## config.mk

```make
export PLATFORM = asap7
export DESIGN_NAME = hs4_tx
export DESIGN_NICKNAME = d
export VERILOG_FILES = /design/src/rtl/hs_pkg.sv /design/src/rtl/sync_chain.sv /design/src/rtl/hs4_tx.sv
export SDC_FILE = /design/constraint.sdc
export NUM_CORES = 1
export LEC_CHECK = 0
export BUFFER_PORTS_ARGS = -buffer_cell BUFx2_ASAP7_75t_R
export CAP_MARGIN = 10
export CORE_MARGIN = 1
export CORE_UTILIZATION = 35
export CORNER = BC
export DETAILED_ROUTE_END_ITERATION = 7
export SLEW_MARGIN = 20
export SYNTH_ARGS = -nofsm -noshare
export SYNTH_HDL_FRONTEND = slang
export SYNTH_SLANG_ARGS = --single-unit
```

## constraint.sdc

```tcl
# times in ps, capacitances in fF
create_clock -name CK -period 160 [get_ports CK]
set_clock_uncertainty 15 [all_clocks]
set_input_delay 24 -clock CK [delete_from_list [all_inputs] [get_ports CK]]
set_output_delay 24 -clock CK [all_outputs]
set_load 10 [all_outputs]
```

## src/rtl/hs_pkg.sv

```systemverilog
// Shared definitions for the four-phase req/ack handshake pair (transmitter and receiver).
package hs_pkg;

    typedef enum logic [1:0] {
        IDLE  = 2'd0,
        REQ   = 2'd1,
        REL   = 2'd2,
        DRAIN = 2'd3
    } hs_state_e;

    localparam int unsigned SYNC_MIN = 2;
    localparam int unsigned SYNC_MAX = 4;

endpackage

```

## src/rtl/sync_chain.sv

```systemverilog
// Plain DFF synchroniser chain for a single asynchronous bit; each stage is an
// ordinary flop so metastability models can be substituted per stage.
module sync_chain #(
    parameter int unsigned STAGES = 2
) (
    input  logic CK,
    input  logic RS,
    input  logic d,
    output logic q
);

    logic [STAGES-1:0] stage_q;

    always_ff @(posedge CK) begin
        if (RS) begin
            stage_q <= '0;
        end else begin
            stage_q <= {stage_q[STAGES-2:0], d};
        end
    end

    assign q = stage_q[STAGES-1];

endmodule

```

## src/rtl/hs4_tx.sv

```systemverilog
// Launching side of the four-phase req/ack CDC handshake: captures a word from a
// valid/ready source, holds it on tx_data and runs req against a synchronised ack.
module hs4_tx
    import hs_pkg::*;
#(
    parameter int unsigned WIDTH       = 8,
    parameter int unsigned SYNC_STAGES = 2,
    parameter int unsigned TIMEOUT     = 0,
    parameter int unsigned TO_W        = 16
) (
    input  logic             CK,
    input  logic             RS,
    input  logic [WIDTH-1:0] in_data,
    input  logic             in_valid,
    output logic             in_ready,
    output logic             req,
    output logic [WIDTH-1:0] tx_data,
    input  logic             ack,
    output logic             done,
    output logic             err
);

    // Out-of-range chain lengths are clamped to the supported range.
    localparam int unsigned SYNC_N = (SYNC_STAGES < SYNC_MIN) ? SYNC_MIN :
                                     (SYNC_STAGES > SYNC_MAX) ? SYNC_MAX : SYNC_STAGES;
    localparam logic [TO_W-1:0] TO_LIMIT = TO_W'(TIMEOUT);

    hs_state_e        state_q, state_d;
    logic             req_q, req_d;
    logic [WIDTH-1:0] tx_q, tx_d;
    logic             err_q, err_d;
    logic [TO_W-1:0]  cnt_q, cnt_d;
    logic [TO_W-1:0]  cnt_inc;
    logic             waiting;
    logic             ack_s;

    sync_chain #(
        .STAGES(SYNC_N)
    ) u_ack_sync (
        .CK(CK),
        .RS(RS),
        .d (ack),
        .q (ack_s)
    );

    always_comb begin
        state_d  = state_q;
        req_d    = req_q;
        tx_d     = tx_q;
        in_ready = 1'b0;
        done     = 1'b0;
        case (state_q)
            IDLE: begin
                in_ready = 1'b1;
                if (in_valid) begin
                    // A stale ack must be seen low before a new request goes out.
                    if (ack_s) begin
                        state_d = DRAIN;
                    end else begin
                        state_d = REQ;
                        req_d   = 1'b1;
                        tx_d    = in_data;
                    end
                end
            end
            REQ: begin
                if (ack_s) begin
                    state_d = REL;
                    req_d   = 1'b0;
                end
            end
            REL: begin
                if (!ack_s) begin
                    state_d = IDLE;
                    done    = 1'b1;
                end
            end
            DRAIN: begin
                if (!ack_s) begin
                    state_d = IDLE;
                end
            end
            default: begin
                state_d = IDLE;
                req_d   = 1'b0;
            end
        endcase
    end

    // Threshold is judged on the incremented value so err can rise on the same
    // edge as a state advance that clears the counter.
    always_comb begin
        waiting = (state_q != IDLE);
        cnt_inc = (cnt_q == '1) ? cnt_q : cnt_q + 1'b1;
        if (state_d != state_q || !waiting) begin
            cnt_d = '0;
        end else begin
            cnt_d = cnt_inc;
        end
        err_d = err_q | (waiting && (TIMEOUT != 0) && (cnt_inc == TO_LIMIT));
    end

    always_ff @(posedge CK) begin
        if (RS) begin
            state_q <= IDLE;
            req_q   <= 1'b0;
            tx_q    <= '0;
            err_q   <= 1'b0;
            cnt_q   <= '0;
        end else begin
            state_q <= state_d;
            req_q   <= req_d;
            tx_q    <= tx_d;
            err_q   <= err_d;
            cnt_q   <= cnt_d;
        end
    end

    assign req     = req_q;
    assign tx_data = tx_q;
    assign err     = err_q;

endmodule

```

## Yosys cells after proc, flatten, opt, wreduce, memory -nomap -nowiden

Index checks and enable logic that the tools add are counted.

- Register bits after elaboration: 13
- Bits of input ports: 12
- Output and inout port bits: 12
- Word-level logic and storage cells: 30

- Equal/unequal tests: 7
- Mux-type cells: 12
- Bitwise gates (word level): 1
- Reductions and logical operators: 6

Operators with widths:

| cell | number |
|---|---|
| $mux W2 | 4 |
| $mux W1 | 6 |
| $ne A2 B2 Y1 const B | 3 |
| $pmux W2 S3 | 1 |
| $reduce_and A3 Y1 | 2 |
| $eq A2 B2 Y1 const B | 2 |
| $reduce_and A4 Y1 | 1 |
| $eq A2 B1 Y1 const B | 1 |
| $logic_not A2 Y1 | 1 |
| $ne A2 B1 Y1 const B | 1 |
| $pmux W1 S2 | 1 |
| $reduce_bool A2 Y1 | 1 |
| $reduce_or A2 Y1 | 1 |
| $not A1 Y1 | 1 |

## Depth between registers and ports, before layout

Gate-level depths: netlist of the first run.

- Word-level depth: 4
- Depth in mapped cells: 5

## Cells and area by module

Synthesis of the first run repeated with hierarchy kept, for this count alone.

- Cell total of the unflattened synthesis: 63
- Area total of the unflattened synthesis: 8.267 um^2

By module, submodules not included:

| module | times used | cells an instance | area each (um^2) |
|---|---|---|---|
| hs4_tx | 1 | 57 | 7.348 |
| sync_chain | 1 | 6 | 0.919 |

## Worst setup path after synthesis of the first run

No wires, ideal clock.

- Path type: reg2out
- Start: register state_q[1]
- End: output done
- Arrival: 120.1 ps
- Data required time: 121.0 ps
- Path slack: 0.9 ps
- Cell stages (with the launch flop): 3
- Path buffers: 0
- Path through: DFFHQNx1 > INVx1 > AND3x1

- Word-level cells in the longest chain between the ends: 2

Ends and longest elaborated chain:

| element | line | source |
|---|---|---|
| start: declaration | hs4_tx.sv:28 | `hs_state_e state_q, state_d;` |
| start signal: assignment | hs4_tx.sv:111 | `state_q <= state_d;` |
| $eq A2 B2 Y1 | hs4_tx.sv:52 | `case (state_q)` |
| $mux W1 | hs4_tx.sv:52 |  |
| end: declaration | hs4_tx.sv:19 | `output logic done,` |

Every way passes these cells.

## Worst setup path in the final report of the first run

- Start: register state_q[1]
- End: output in_ready

- Word-level cells in the longest chain between the ends: 2

Ends and longest elaborated chain:

| element | line | source |
|---|---|---|
| $logic_not A2 Y1 | hs4_tx.sv:52 |  |
| $mux W1 | hs4_tx.sv:52 |  |
| end: declaration | hs4_tx.sv:15 | `output logic in_ready,` |

Every way passes these cells.

==> results of run 1 <==
## logic make-up after synthesis
logic type,count (synthesis),share of synthesized area [%]
buffers and inverters,17,12.4
AND/OR/NAND/NOR,15,19.0
AO/OA/AOI/OAI,14,21.4
flip-flops,13,46.7
other,1,0.539
## final cells by class
type | instances | area share, %
tap | 34 | 8.54
sequential | 13 | 32.7
clock buffer | 4 | 2.51
tie | 1 | 0.377
inverter | 13 | 4.90
timing repair buffer | 33 | 22.7
multi-input combinational | 29 | 28.3
## path summary, 6_finish.rpt
path / depth (start not counted) / endpoint / slack, ps / start
worst max-delay path: 4 / in_ready / -9 / state_q[1]
worst max register to register: 5 / tx_data[5] / 2 / state_q[0]
worst min-delay path: 3 / tx_data[0] / 5 / in_data[0]
worst min register to register: 1 / u_ack_sync.stage_q[1] / 18 / u_ack_sync.stage_q[0]
## registers in the layout (all words and copies together) (netlist names)
signal              cells
req                     1
state_q                 2
tx_data                 8
u_ack_sync.stage_q      2
## cells in the final DEF (no fill, tap or decap), drive strengths merged
| cell | n |
|---|---|
| OA31 | 1 |
| AND3 | 1 |
| AOI211 | 1 |
| TIELO | 1 |
| OA21 | 4 |
| NOR2 | 2 |
| INV | 13 |
| BUF | 37 |
| OR4 | 7 |
| NAND2 | 2 |
| AND2 | 2 |
| AND4 | 1 |
| DFFHQN | 13 |
| OA211 | 8 |
## power groups by stage
stage / clock network [W] / logic, W / registers, W
2_1_floorplan: 0 / 0.0000728 / 0.000142
3_3_place_gp: 0 / 0.0000894 / 0.000143
3_5_place_dp: 0 / 0.0000893 / 0.000143
4_1_cts: 0.0000753 / 0.0000955 / 0.000139
5_1_grt: 0.0000789 / 0.0000986 / 0.000139
6_report: 0.0000740 / 0.0000958 / 0.000139
## metal layers
metal | part of all wire, % | wire (µm) | global-route usage (%)
M3 | 41 | 64 | 6.76
M7 | 0 | 0 | 0
M5 | 5.7 | 9 | 2.73
M4 | 11 | 18 | 3.91
M6 | 0 | 0 | 0
M2 | 41 | 65 | 9.86
## what timing repair did
item	in CTS	in global routing
hold buffers	4	1
endpoints found under the setup margin	2	2
setup buffers	2	0
gates resized for setup	6	0
hold endpoints to repair	3	1
## per-stage QoR
stage | hold WS, ps | power [W] | cell area [µm²] | setup TNS, ps
finish | 4.56 | 0.000308 | 11.6 | -17.5
global route | 3.37 | 0.000316 | 11.6 | -29.2
CTS | 0.144 | 0.000309 | 11.5 | -17.9
detailed placement | 18.1 | 0.000232 | 10.6 | 0
global placement | 17.9 | 0.000232 | 10.6 | 0
floorplan | 4.21 | 0.000215 | 8.12 | 0
## worst max-delay path: cells and delay by family, from the launching register on
kind | cells | cell delay (ps)
buffers and inverters | 3 | 44
and+or+nand+nor | 1 | 10
DFF | 1 | 44
==> run summary, run 1 <==
Status: complete, but fails checks
Failing checks: negative setup slack
Clock sink count: 13
Switching Share: 33.3%
Final HPWL DP: 112 µm
Final worst setup slack: -8.97 ps
Final wirelength: 157 µm
Worst EP arrival: 130 ps
Post-synth top area cell: DFFHQNx1
Num ports: 24
DRC Markers: 0
H-Tree Depth: 1
Combinational power share: 31.1%
Num CTS Buffers: 3
Multi-input logic area: 3.28 µm²
Fraction of registers with async set/reset: 0%
Post-route ant nets: 0
Crit path largest cell delay: 44 ps
Worst-path clk slew: 18 ps
Layout area overhead: 42.9%
Die width: 6.82 µm
RSZ-0062 raised after global routing: true
Synth cell types: 17
GPL Wtd Cong: 0.484
Yosys reg bits: 13
Synthesized Nets: 72
CTS tree: done
Core Region: 21.8 µm²
Port buffer count: 22
Critical path launch point type: flip-flop
Fill count: 115
Setup Crit Path Kind: reg -> out
Vias in the first global route: 602
Final cell count without fillers: 127
Worst slew margin: 82.1%
Top_reg_cell synth: DFFHQNx1
Synth warn: 1
Worst Hold Class: in -> reg
Synthesized cell area: 8.12 µm²
Highest Clock Rate: 5.92 GHz
Worst-path fanout max: 3
Post-Synthesis Cells: 60
Pint: 0.000206 W
Full die area: 46.5 µm²
Worst-path cell chain: BUFx3 -> NAND2x1 -> INVx1 -> BUFx6f
Total track usage: 4.59%
GRT Residual Overflow: 0
Clk root buf: BUFx2
Post-synthesis sequential area ratio: 46.7%
Antenna diodes: 0
Drt first pass iters: 2
Seq pwr share: 44.9%
Clk network pwr share: 24.0%
Synthesized area per cell: 0.135 µm²
Post-synth top cells: 13 x DFFHQNx1, 13 x INVx1, 8 x OA211x2, 7 x OR4x1, 4 x OA21x2
Critical path endpoint category: output pin
Max cap viols: 0
Final worst-path cycle share: 106%
CP max stage cell: DFFHQNx1
WL/cell: 1.24 µm
Final number of setup-violating endpoints: 2
Layout cell share with drive strength beyond 1: 57.0%
Die H: 6.82 µm
Inst Count DP: 116
Register area: 3.79 µm²
Worst EP required: 121 ps
Initial drt markers: 54
Synth top area cells: DFFHQNx1 47%, OA211x2 11%, OR4x1 8.8%
Via Count: 659
Finished Core Util: 53.2%
Net Sw Power: 0.000103 W
Pre-CTS setup slack: 6.62 ps
First-pass GRT wire length: 252 µm
Clock Latency Late Sink: 31 ps
Final Hold Viols: 0
Share of Yosys cell area claimed by the top area cell type: 46.7%
VDD IR max: 0.00790 V
Leak pwr: 7.08 nW
Tightest Pin Transition: 57.1 ps
Max Slew Vio Count: 0
Nets: 106
Initial Util: 37.2%
Final Critical Period: 169 ps
# rows: 17
Clock Path Buffers: 2
Routed vias/inst: 5.19
PD cells: 26600 mW/mm²
Largest net degree at the start of global routing: 12
Power figures use the tool's default switching activity.
==> run 2: changes to the inputs <==
- CTS_BUF_LIST: default -> BUFx4_ASAP7_75t_R BUFx8_ASAP7_75t_R
==> run summary, run 2 (same netlist as run 1, synthesis figures left out) <==
Largest net degree at the start of global routing: 12
Via Count: 664
Worst r2r src: state_q[0]
Setup Crit Path Kind: reg -> out
GPL Wtd Cong: 0.484
Failing checks: negative setup slack
Clk root buf: BUFx4
Critical path launch point type: flip-flop
R2R cell count: 5
Max reg flops: 8
Worst EP required: 121 ps
Final wirelength: 157 µm
Hold path depth: 4
Max Slew Vio Count: 0
Max cap viols: 0
Die H: 6.82 µm
Final worst-path cycle share: 108%
Largest delay share family, worst path: flip-flops
Commonest cells after routing, fill and taps aside: 26 x BUFx2, 13 x INVx1, 13 x DFFHQNx1
Final HPWL DP: 112 µm
DRC Markers: 0
# rows: 17
Commonest non-fill, non-tap cell in the layout: BUFx2
Worst Hold Class: in -> reg
PD cells: 28400 mW/mm²
CTS tree: done
CP max stage cell: DFFHQNx1
Drt first pass iters: 2
Total track usage: 4.61%
Tightest Pin Transition: 57.1 ps
Die width: 6.82 µm
Worst-path clk slew: 12 ps
VDD IR max: 0.00884 V
Clock Latency Late Sink: 36 ps
Full die area: 46.5 µm²
Finished Core Util: 54.1%
Routed vias/inst: 5.19
Highest Clock Rate: 5.77 GHz
Critical path endpoint category: output pin
Worst EP arrival: 134 ps
Layout cell share with drive strength beyond 1: 57.4%
WL/cell: 1.23 µm
Nets: 107
Status: complete, but fails checks
Pint: 0.000233 W
Power, Total: 0.000335 W
Initial drt markers: 35
Crit path from: state_q[0]
Net Sw Power: 0.000102 W
WP buf/inv: 2
Num CTS Buffers: 3
Clock Path Buffers: 2
Clock sink count: 13
WHS Endpoint: u_ack_sync.stage_q[1]
Worst-path fanout max: 3
Vias in the first global route: 610
Final Hold Viols: 0
Core Region: 21.8 µm²
Antenna diodes: 0
RSZ-0062 raised after global routing: true
R2R Setup Slk: 3 ps
Post-route ant nets: 0
Inst Count DP: 116
Final Critical Period: 173 ps
Clk network pwr share: 29.6%
First-pass GRT wire length: 254 µm
Fill count: 115
Seq pwr share: 41.6%
Worst-path cell chain: BUFx3 -> AND3x1 -> BUFx6f
Worst hold start: RS
Final cell count without fillers: 128
H-Tree Depth: 1
Initial Util: 37.2%
FF-to-FF End: tx_data[5]
Switching Share: 30.4%
Worst slew margin: 82.2%
Combinational power share: 28.8%
Num ports: 24
Crit path largest cell delay: 43 ps
Layout area overhead: 45.2%
Leak pwr: 7.26 nW
GRT Residual Overflow: 0
Port buffer count: 22
Final worst setup slack: -13.2 ps
Final number of setup-violating endpoints: 2
run 2: cell count changes in the layout (fill, tap and decap cells not counted), sizes merged:
cell / previous run / this run
BUF: 37 / 38
run 2: timing repair:
action,in CTS,in global routing
endpoints found under the setup margin,2,2
hold buffers,5,1
resized for setup,6,0
setup buffers,2,0
hold endpoints to repair,4,1
run 2: area by class of cell:
cell class / count / area (µm²) / area share, %
clock buffer: 4 / 0.408 / 3.46
inverter: 13 / 0.569 / 4.82
multi-input combinational: 29 / 3.28 / 27.8
sequential: 13 / 3.79 / 32.1
tap: 34 / 0.991 / 8.41
tie: 1 / 0.0437 / 0.371
timing repair buffer: 34 / 2.71 / 23.0
run 2: how the worst max path moves through the flow:
| stage | to | slack (ps) | depth (start not counted) |
|---|---|---|---|
| after global routing | done | -19 | 3 |
| after CTS | in_ready | -13 | 4 |
| after global placement | tx_data[0] | 7 | 3 |
| after floorplan | done | 0.9 | 2 |
| after detailed placement | tx_data[0] | 7 | 3 |
| final | done | -13 | 3 |
run 2: per-layer routing:
layer	part of all wire, %	global-route usage, %	wire (µm)	up-vias
M3	40	6.91	63	43
M7	0	0	0	-
M5	6.4	2.73	10	0
M4	13	4.10	21	17
M1	-	-	-	269
M6	0	0	0	0
M2	39	9.60	62	335
run 2: power groups by stage:
stage	Clock [W]	Combinational [W]	Sequential, W
2_1_floorplan	0	0.0000728	0.000142
3_3_place_gp	0	0.0000894	0.000143
3_5_place_dp	0	0.0000893	0.000143
4_1_cts	0.000102	0.0000961	0.000139
5_1_grt	0.000105	0.0000992	0.000139
6_report	0.0000991	0.0000963	0.000139
run 2: stage by stage:
step | cell area [µm²] | setup TNS [ps] | setup slack, ps | hold WS [ps]
6_report | 11.8 | -25.8 | -13.2 | 3.40
2_1_floorplan | 8.12 | 0 | 0.868 | 4.21
4_1_cts | 11.7 | -26.3 | -13.3 | 0.170
3_3_place_gp | 10.6 | 0 | 7.19 | 17.9
3_5_place_dp | 10.6 | 0 | 6.62 | 18.1
5_1_grt | 11.8 | -37.0 | -18.8 | 3.46
run 2: tightest hold or removal path, stage by stage:
cell,delay (ps)
BUFx2,10
BUFx2,12
BUFx2,13
NOR2x1,6
==> run 3: changes to the inputs <==
- ABC_AREA: default -> 1
- SLEW_MARGIN: 20 -> default
==> run summary, run 3 <==
Status: complete, but fails checks
Failing checks: negative setup slack
Post-Synthesis Cells: 72
Post-synthesis sequential area ratio: 42.6%
Final wirelength: 166 µm
Area share of and/or/nand/nor cells after synthesis: 22.0%
Multi-input logic area: 4.17 µm²
Highest Clock Rate: 5.72 GHz
GRT Residual Overflow: 0
Clk network pwr share: 28.0%
Worst Hold Class: in -> reg
Total track usage: 4.69%
Final HPWL DP: 125 µm
Net Sw Power: 0.000108 W
Fill count: 149
Antenna diodes: 0
Clk root buf: BUFx4
Routed vias/inst: 4.56
Initial Util: 36.8%
Register area: 3.79 µm²
Hold path depth: 4
Port buffer count: 22
Final cell count without fillers: 159
Drt first pass iters: 2
Largest net degree at the start of global routing: 10
Critical path launch point type: flip-flop
Adder-cell share of the synthesized area: 0%
Most numerous cell in the Yosys netlist: INVx1
Nets: 136
Final worst setup slack: -14.9 ps
Worst r2r src: state_q[1]
Switching Share: 33.6%
DRC Markers: 0
Worst EP required: 121 ps
VDD IR max: 0.00855 V
Synthesized Nets: 84
Setup Crit Path Kind: reg -> out
Vias in the first global route: 782
RSZ-0062 raised after global routing: true
Max reg flops: 8
Worst EP arrival: 136 ps
Seq pwr share: 42.0%
Fraction of registers with async set/reset: 0%
H-Tree Depth: 1
Full die area: 49.6 µm²
Leak pwr: 8.16 nW
WHS Endpoint: tx_data[5]
FF-to-FF End: tx_data[2]
Critical path endpoint category: output pin
Pint: 0.000213 W
Synthesized cell area: 8.89 µm²
Clock sink count: 13
Pre-CTS setup slack: 17.1 ps
Yosys reg bits: 13
R2R cell count: 5
Inst Count DP: 132
Initial drt markers: 27
Worst hold start: in_data[5]
Via Count: 725
Share of Yosys cell area claimed by the top area cell type: 42.6%
Core Region: 24.1 µm²
Largest family of logic cells by synthesized area: compound AO/OA/AOI/OAI gates
Clock Latency Late Sink: 36 ps
Num CTS Buffers: 3
Die width: 7.04 µm
Placed Area: 11.8 µm²
WL/cell: 1.04 µm
Final Critical Period: 175 ps
Final number of setup-violating endpoints: 2
Clock Path Buffers: 2
GPL Wtd Cong: 0.471
CTS tree: done
Synth top area cells: DFFHQNx1 43%, AOI21x1 13%, NAND2x1 13%
Post-synth top area cell: DFFHQNx1
Top_reg_cell synth: DFFHQNx1
Max cap viols: 0
Design area: 13.9 µm²
Combinational power share: 30.0%
Synth warn: 1
Compound-cell area share of the yosys netlist: 24.9%
Synth cell types: 13
Commonest cells after routing, fill and taps aside: 41 x BUFx2, 13 x INVx1, 13 x NAND2x1, 13 x DFFHQNx1, 10 x AOI21x1
Worst slew margin: 87.4%
Layout cell share with drive strength beyond 1: 48.0%
R2R Setup Slk: 11 ps
XOR/XNOR Fraction of Synth Area: 0%
# rows: 18
Max Slew Vio Count: 0
Synthesized area per cell: 0.124 µm²
Finished Core Util: 57.7%
Final Hold Viols: 0
PD cells: 23100 mW/mm²
Post-route ant nets: 0
Die H: 7.04 µm
Worst-path fanout max: 4
Post-synth top cells: 15 x INVx1, 13 x DFFHQNx1, 13 x NAND2x1, 10 x AOI21x1, 9 x OAI21x1
Worst-path clk slew: 13 ps
Layout area overhead: 56.7%
Final worst-path cycle share: 109%
Commonest non-fill, non-tap cell in the layout: BUFx2
First-pass GRT wire length: 300 µm
Tightest Pin Transition: 40.4 ps
Num ports: 24
[run 3: changes by cell type after synthesis, sizes merged, moves of 3 or more]
cell,previous run,this run
NOR2,2,5
OR4,7,0
AOI21,0,10
OAI21,0,9
OA211,8,0
NAND2,2,14
OA21,4,0
[run 3: critical path, stage by stage (launching register included)]
cell and delay, ps:
DFFHQNx1 40, NAND2x1 26, INVx2 7, BUFx2 26
[run 3: final cells by class]
type	instances	share of cell area, %
multi-input cells	40	29.9
repair buffers	50	27.5
flip-flops and latches	13	27.2
well taps	36	7.53
inverters	15	4.92
clock buffers	3	2.20
clock inverters	1	0.418
tie cells	1	0.314
[run 3: kinds of logic (layout without fill, tap and decap cells)]
group	count (synthesis)	after routing
AOI/OAI and AO/OA	19	19
buffers and inverters	18	69
DFF	13	13
other	1	1
and+or+nand+nor	21	21
[run 3: power by group through the flow]
stage          sequential, W  clock (W)  combinational [W]
2_1_floorplan       0.000139          0          0.0000622
3_3_place_gp        0.000139          0          0.0000828
3_5_place_dp        0.000139          0          0.0000833
4_1_cts             0.000135  0.0000906          0.0000946
5_1_grt             0.000135  0.0000941           0.000100
6_report            0.000135  0.0000901          0.0000965
[run 3: per-stage QoR]
stage / power (W) / setup TNS (ps) / hold WS [ps]
final: 0.000321 / -28.4 / 0.474
after global routing: 0.000330 / -36.5 / 1.55
after CTS: 0.000320 / -28.5 / 0.437
after detailed placement: 0.000222 / 0 / 19.3
after global placement: 0.000222 / 0 / 19.6
after floorplan: 0.000202 / 0 / 9.87
[run 3: how the worst max path moves through the flow]
stage	startpoint	endpoint	slack, ps
global route	state_q[0]	in_ready	-20
global placement	state_q[1]	done	18
CTS	state_q[1]	in_ready	-15
detailed placement	state_q[1]	done	17
floorplan	state_q[1]	in_ready	7
finish	state_q[1]	in_ready	-15
[run 3: metal layers]
metal / up-vias / GRT usage, % / routed length [µm] / share of wire (%)
M1: 317 / - / - / -
M2: 363 / 9.43 / 61 / 37
M3: 28 / 8.74 / 82 / 49
M4: 17 / 2.34 / 9 / 5.4
M5: 0 / 2.73 / 13 / 7.8
M6: 0 / 0 / 0 / 0
M7: - / 0 / 0 / 0
[run 3: what timing repair did]
action / in CTS / in global routing
resized for setup: 4 / 0
setup endpoints to repair: 2 / 2
endpoints found under the hold margin: 10 / 0
pin swaps: 0 / 0
setup buffers: 1 / 2
hold buffers: 20 / 0
